File: src/rtl/irq_pend_ctrl.sv
// rtl/irq_pend_ctrl.sv - interrupt pending capture and irq/ack/eoi dispatch around an 8-input priority encoder
//
// Latches rising edges of req_i into a pending register and exposes the
// masked pending vector to an external priority encoder. The encoder's code
// comes back on enc_code_i. One vector at a time is presented to the CPU
// through an irq/ack/eoi handshake.
//
// Ports:
//   clk         system clock, rising edge
//   rst_n       synchronous active-low reset
//   req_i       request levels (already synchronised)
//   mask_i      per-source dispatch enable
//   pend_o      pending & mask_i, drives the encoder input
//   enc_code_i  encoder result {valid, index}
//   irq_o       interrupt request to the CPU
//   vec_o       latched vector index
//   ack_i       CPU acknowledge pulse
//   eoi_i       CPU end-of-interrupt pulse
//   busy_o      vector is being serviced
//   err_o       sticky inconsistent-encoder-code flag
//   ovf_o       sticky coalesced-request flags     (IRQ_PEND_OVF_EN only)
//   ovf_clr_i   clears ovf_o                       (IRQ_PEND_OVF_EN only)
//
// Optional feature macro: IRQ_PEND_OVF_EN

module irq_pend_ctrl #(
   parameter int NSRC = 8,
   parameter int VW   = 3
) (
   input  logic            clk,
   input  logic            rst_n,
   input  logic [NSRC-1:0] req_i,
   input  logic [NSRC-1:0] mask_i,
   output logic [NSRC-1:0] pend_o,
   input  logic [VW:0]     enc_code_i,
   output logic            irq_o,
   output logic [VW-1:0]   vec_o,
   input  logic            ack_i,
   input  logic            eoi_i,
   output logic            busy_o,
`ifdef IRQ_PEND_OVF_EN
   output logic [NSRC-1:0] ovf_o,
   input  logic            ovf_clr_i,
`endif
   output logic            err_o
);

   typedef enum logic [1:0] {
      IDLE    = 2'd0,
      ISSUE   = 2'd1,
      SERVICE = 2'd2
   } state_t;

   state_t            state, state_n;
   logic [NSRC-1:0]   req_q;
   logic [NSRC-1:0]   pending, pending_n;
   logic [NSRC-1:0]   rise;
   logic [NSRC-1:0]   clr;
   logic              irq_q, irq_n;
   logic [VW-1:0]     vec_q, vec_n;
   logic              busy_q, busy_n;
   logic              err_q, err_n;

   assign rise   = req_i & ~req_q;
   assign pend_o = pending & mask_i;

   assign irq_o  = irq_q;
   assign vec_o  = vec_q;
   assign busy_o = busy_q;
   assign err_o  = err_q;

   always_comb begin
      state_n = state;
      irq_n   = irq_q;
      vec_n   = vec_q;
      busy_n  = busy_q;
      err_n   = err_q;
      clr     = '0;
      unique case (state)
         IDLE: begin
            if (enc_code_i[VW]) begin
               // The encoder should only report an index that is actually
               // pending and enabled; anything else is flagged, not served.
               if (pend_o[enc_code_i[VW-1:0]]) begin
                  vec_n   = enc_code_i[VW-1:0];
                  irq_n   = 1'b1;
                  state_n = ISSUE;
               end else begin
                  err_n = 1'b1;
               end
            end
         end
         ISSUE: begin
            if (ack_i) begin
               clr[vec_q] = 1'b1;
               irq_n      = 1'b0;
               busy_n     = 1'b1;
               state_n    = SERVICE;
            end
         end
         SERVICE: begin
            if (eoi_i) begin
               busy_n  = 1'b0;
               state_n = IDLE;
            end
         end
         default: begin
            state_n = IDLE;
            irq_n   = 1'b0;
            busy_n  = 1'b0;
         end
      endcase
      // A new edge on the bit being acknowledged is applied after the clear,
      // so a fresh request in the ack cycle is never dropped.
      pending_n = (pending & ~clr) | rise;
   end

`ifdef IRQ_PEND_OVF_EN
   logic [NSRC-1:0] ovf_q;
   logic [NSRC-1:0] ovf_n;

   assign ovf_o = ovf_q;

   // Coalesced request: an edge arriving while the same bit is still pending.
   always_comb begin
      ovf_n = (ovf_q & ~{NSRC{ovf_clr_i}}) | (rise & pending);
   end

   always_ff @(posedge clk) begin
      if (!rst_n) ovf_q <= '0;
      else        ovf_q <= ovf_n;
   end
`endif

   always_ff @(posedge clk) begin
      if (!rst_n) begin
         state   <= IDLE;
         req_q   <= '0;
         pending <= '0;
         irq_q   <= 1'b0;
         vec_q   <= '0;
         busy_q  <= 1'b0;
         err_q   <= 1'b0;
      end else begin
         state   <= state_n;
         req_q   <= req_i;
         pending <= pending_n;
         irq_q   <= irq_n;
         vec_q   <= vec_n;
         busy_q  <= busy_n;
         err_q   <= err_n;
      end
   end

endmodule

File: config.mk
export PLATFORM = asap7
export DESIGN_NAME = irq_pend_ctrl
export DESIGN_NICKNAME = d
export VERILOG_FILES = /design/src/rtl/irq_pend_ctrl.sv
export SDC_FILE = /design/constraint.sdc
export NUM_CORES = 1
export LEC_CHECK = 0
export BUFFER_PORTS_ARGS = -buffer_cell BUFx2_ASAP7_75t_R
export CAP_MARGIN = 20
export CORE_ASPECT_RATIO = 0.6
export CORE_UTILIZATION = 37
export CORNER = BC
export DETAILED_ROUTE_END_ITERATION = 10
export PLACE_DENSITY = 0.62
export SYNTH_ARGS = -nofsm -noshare
export SYNTH_HDL_FRONTEND = slang
export SYNTH_SLANG_ARGS = --single-unit
File: constraint.sdc
# times in ps, capacitances in fF
create_clock -name clk -period 180 [get_ports clk]
set_clock_uncertainty 5 [all_clocks]
set_input_delay 9 -clock clk [delete_from_list [all_inputs] [get_ports clk]]
set_output_delay 9 -clock clk [all_outputs]
set_load 1 [all_outputs]
## Word-level counts from Yosys, hierarchy flattened

Cells that the tools add are included.
W data, S select, Z words.

| cells by class | value |
|---|---|
| reductions and logical operators | 7 |
| equality and inequality tests | 6 |
| $lt $le $gt $ge | 3 |
| multiplexer cells | 18 |
| bitwise logic cells | 9 |

Operators with widths:

| cell | count |
|---|---|
| $and A8 B8 Y8 | 3 |
| $mux W8 | 2 |
| $not A8 Y8 | 2 |
| $reduce_and A3 Y1 | 3 |
| $lt A3 B4 Y1 const B | 2 |
| $mux W2 | 4 |
| $ne A2 B2 Y1 const B | 4 |
| $or A8 B8 Y8 | 1 |
| $reduce_and A4 Y1 | 2 |
| $mux W1 | 7 |
| $pmux W1 S3 | 2 |
| $pmux W2 S3 | 1 |
| $bmux W1 S3 | 1 |
| $demux W1 S3 | 1 |
| $ge A3 B1 Y1 const B | 1 |
| $not A1 Y1 | 3 |
| $eq A2 B1 Y1 const B | 1 |
| $eq A2 B2 Y1 const B | 1 |
| $logic_not A2 Y1 | 1 |
| $logic_and A1 B1 Y1 | 1 |

| storage, ports and cells | value |
|---|---|
| input port bits | 24 |
| register bits after elaboration | 24 |
| output and inout port bits | 14 |

## Logic depth before layout (Yosys ltp)

| logic depth | value |
|---|---|
| depth after elaboration | 9 |
| mapped depth | 6 |
| mapped depth without buffers | 6 |

## Worst setup path before layout

Ideal clock, no wire load.

| path | value |
|---|---|
| kind | reg2reg |
| start | reg pending[5] |
| end | reg vec_q[2] (netlist: vec_o[2]) |
| period minus slack after synthesis | 163.6 ps |
| arrival | 148.5 ps |
| setup slack | 16.4 ps |
| required time | 164.9 ps |
| stages on the path, launching flop included | 7 |
| buffers on the path | 0 |
| path through | DFFHQNx1 -> INVx1 -> AND3x1 -> OAI21x1 -> OA211x2 -> OR2x2 -> AO33x2 |

| between the ends | value |
|---|---|
| word-level cells in the longest chain between the ends | 4 |

Ends and longest elaborated chain:

| what | RTL line | source |
|---|---|---|
| start, declared | 56 | `logic [NSRC-1:0] pending, pending_n;` |
| start signal, assigned | 147 | `pending <= pending_n;` |
| $and A8 B8 Y8 | 65 | `assign pend_o = pending & mask_i;` |
| $bmux W1 S3 | 84 | `if (pend_o[enc_code_i[VW-1:0]]) begin` |
| $mux W1 (not written as such) | 84 |  |
| $reduce_and A3 Y1 (no source line) | -- |  |
| end signal, assigned | 149 | `vec_q <= vec_n;` |
| end, declared | 60 | `logic [VW-1:0] vec_q, vec_n;` |

Every way passes these cells. The select of a mux whose other input is x is not followed.
A chain may end at the register's enable or synchronous reset.

## Final worst setup path

| path | value |
|---|---|
| start | reg pending[4] |
| end | reg vec_q[0] (netlist: vec_o[0]) |

The elaborated chain is that of the path after synthesis.

==> results.yml <==
run_status:
  status: "complete, no violations"
critical_path:
  worstPathMaxFanout: 5
  crit_type: "flop to flop"
  cp-startpoint: "pending[4]$_SDFF_PN0_"
  critical-path-max-stage-delay_ps: 38
  worstSetupEndpointType: "flop"
  crit_chain: "INVx1 -> AND3x1 -> OAI21x1 -> OA211x2 -> OR3x1 -> OA211x2"
  rrSetupSlack_ps: 15
  r2r_start: "pending[4]$_SDFF_PN0_"
  r2r_cells: 6
  crit_slowest_cell: "DFFHQNx1"
  crit_arrival_ps: 195
  cp.required_ps: 211
  start_kind: "flop"
  cpMostUsedCell: "OA211x2"
  r2r-end: "vec_o[0]$_SDFFE_PN0P_"
routing:
  m4_length_microns: 36
  drtAntennaViolNets: 0
  first_pass_iters: 2
  wl_m2_microns: 142
  top_layer: "M5"
  drt-total-wl_microns: 327
  drtIter0Drc: 14
  drc: 0
  wl_m3_microns: 130
  vias_per_cell: 6.06
  via_count: 1328
  routedWlPerCell_microns: 1.49
pwr:
  leakagePower_nw: 12.8
  vdd_ir_drop_max_mv: 4.68
  p_per_area_nw_per_um2: 18900
min_path:
  hold_end: "req_q[0]$_SDFF_PN0_"
  hold_class: "primary input to flop"
  min_from: "req_i[0]"
  holdPathStages: 4
clock_tree:
  clk_pin_slew_worst_paths_ps: 28
  postCtsSetupRepairBufs: 0
  htreeDepth: 1
  cts_root_buf: "BUFx2"
  cts_inserted_buffers: 3
  cts_sinks: 24
  cts_resized: 0
  clock_latency_ps: 36
  cts_tree: "built"
  cts_buffer_depth: 2
yosys:
  yosys_register_bits: 24
  syn_nets: 147
  seq_area_frac_synth: 0.459
  synth.largest_area_cell: "DFFHQNx1"
  ys_top_cells_by_count: "24 x DFFHQNx1, 24 x INVx1, 20 x AND2x2"
  ys_warn_count: 1
  synth.area.top_cells: "DFFHQNx1 46%, AND2x2 11%, AO32x1 6.9%, INVx1 6.9%, OR3x1 6.3%"
  synthFlopType: "DFFHQNx1"
  ys_types: 22
  avgSynthCellArea_sq_um: 0.124
  synthArstFlopShare: 0
  yosysTopAreaCellShare: 0.459
  synthCells: 123
  syn-cell-area_sq_um: 15.2
floorplan:
  die_area_sq_um: 71.7
  coreArea_sq_um: 39.9
  start_util: 0.382
  row_count: 18
  num_io_pins: 38
  die_w_microns: 10.3
  die_y_microns: 6.97
layout:
  nFillCells: 222
  final_cells: 219
  nets: 209
  drive_above_1_share: 0.514
  diodes: 0
  area_delta_synth_final_pct: 35.7
global_routing:
  grt_max_degree: 26
  grt_pass1_wl_microns: 540
  grt.total_usage: 0.0578
  globalRouteOverflowTotal: 0
  first_global_vias: 1258
placement:
  gp_congestion: 0.495
  place.port_buffers: 37
  dpl.hpwl_microns: 251
  dp.cells: 195
timing:
  setup_viol: 0
  period_needed_ps: 165
  maxSlewHeadroom: 0.818
  grt_setup_unrepaired: "no"
  fmax_mhz: 6080
  fin_setup_tns_ps: 0
  drv_slew: 0
  hold_viol: 0
  period_share: 0.914
  worst_slew_pin_slew_ps: 58.1
flow_run:
  max_cap_violations: 0
[kinds of logic after synthesis]
group	Yosys count	share of synthesized area
AND/OR/NAND/NOR	50	0.296
buffers and inverters	28	0.0871
AO/OA/AOI/OAI	21	0.158
flip-flops	24	0.459
[critical path: cells and delay by family, from the launching register on]
kind / cells / cell delay, ps
and+or+nand+nor: 2 / 45
buffers and inverters: 1 / 11
AOI/OAI and AO/OA: 3 / 66
DFF: 1 / 38
[layout by cell type (no fill, tap or decap), drive strengths merged]
| cell | count |
|---|---|
| OR3 | 12 |
| NOR2 | 1 |
| OA211 | 4 |
| AND3 | 7 |
| NAND2 | 2 |
| INV | 26 |
| AO33 | 1 |
| OAI21 | 2 |
| AND4 | 3 |
| AO22 | 1 |
| AO32 | 9 |
| AO21 | 2 |
| OR4 | 4 |
| OR2 | 1 |
| OA21 | 2 |
| DFFHQN | 24 |
| BUF | 62 |
| AND2 | 20 |
[power breakdown]
group	internal, mW	leakage (nW)	switching [mW]
logic	0.0487	8.83	0.0371
clock network	0.0230	0.130	0.0587
registers	0.216	3.84	0.00693
[what timing repair did]
item                                    CTS  global route
hold buffers                             22             0
endpoints found under the hold margin    20             0
endpoints found under the setup margin    0             1
[worst max-delay path by stage]
stage	end	slack, ps	cells after the start
after floorplan	vec_o[2]$_SDFFE_PN0P_	16	6
after global placement	vec_o[0]$_SDFFE_PN0P_	12	6
after detailed placement	vec_o[2]$_SDFFE_PN0P_	10	6
after CTS	vec_o[2]$_SDFFE_PN0P_	4	7
after global routing	vec_o[2]$_SDFFE_PN0P_	10	6
final	vec_o[0]$_SDFFE_PN0P_	15	6
[stage by stage]
| stage | setup WS, ps | hold slack (ps) | instance area [sq um] | util | total power, mW |
|---|---|---|---|---|---|
| floorplan | 16.4 | 6.69 | 15.2 | - | 0.277 |
| CTS | 3.67 | 1.93 | 20.7 | 0.520 | 0.392 |
| global route | 9.74 | 1.65 | 20.7 | 0.518 | 0.401 |
| detailed placement | 10.3 | 19.8 | 18.9 | 0.474 | 0.306 |
| finish | 15.5 | 2.57 | 20.7 | 0.518 | 0.390 |
| global placement | 12.3 | 19.6 | 18.9 | 0.474 | 0.306 |
[final cells by class]
class                           count  area, sq um  share of cell area
Clock buffer                        3        0.219              0.0106
Tap cell                           36         1.05              0.0508
Sequential cell                    24         7.00               0.339
Inverter                           26         1.18              0.0571
Timing Repair Buffer               59         4.32               0.209
Multi-Input combinational cell     71         6.91               0.334
[routing by layer]
metal / up-vias / track usage
M1: 541 / -
M7: - / 0
M3: 101 / 0.0986
M4: 25 / 0.0299
M6: 0 / 0
M5: 0 / 0.0234
M2: 661 / 0.134
[flip-flops by register name, indices dropped and copies added (netlist names)]
name / flops
pending: 8
busy_o: 1
vec_o: 3
err_o: 1
state: 2
req_q: 8
irq_o: 1
Power figures use the tool's default switching activity.
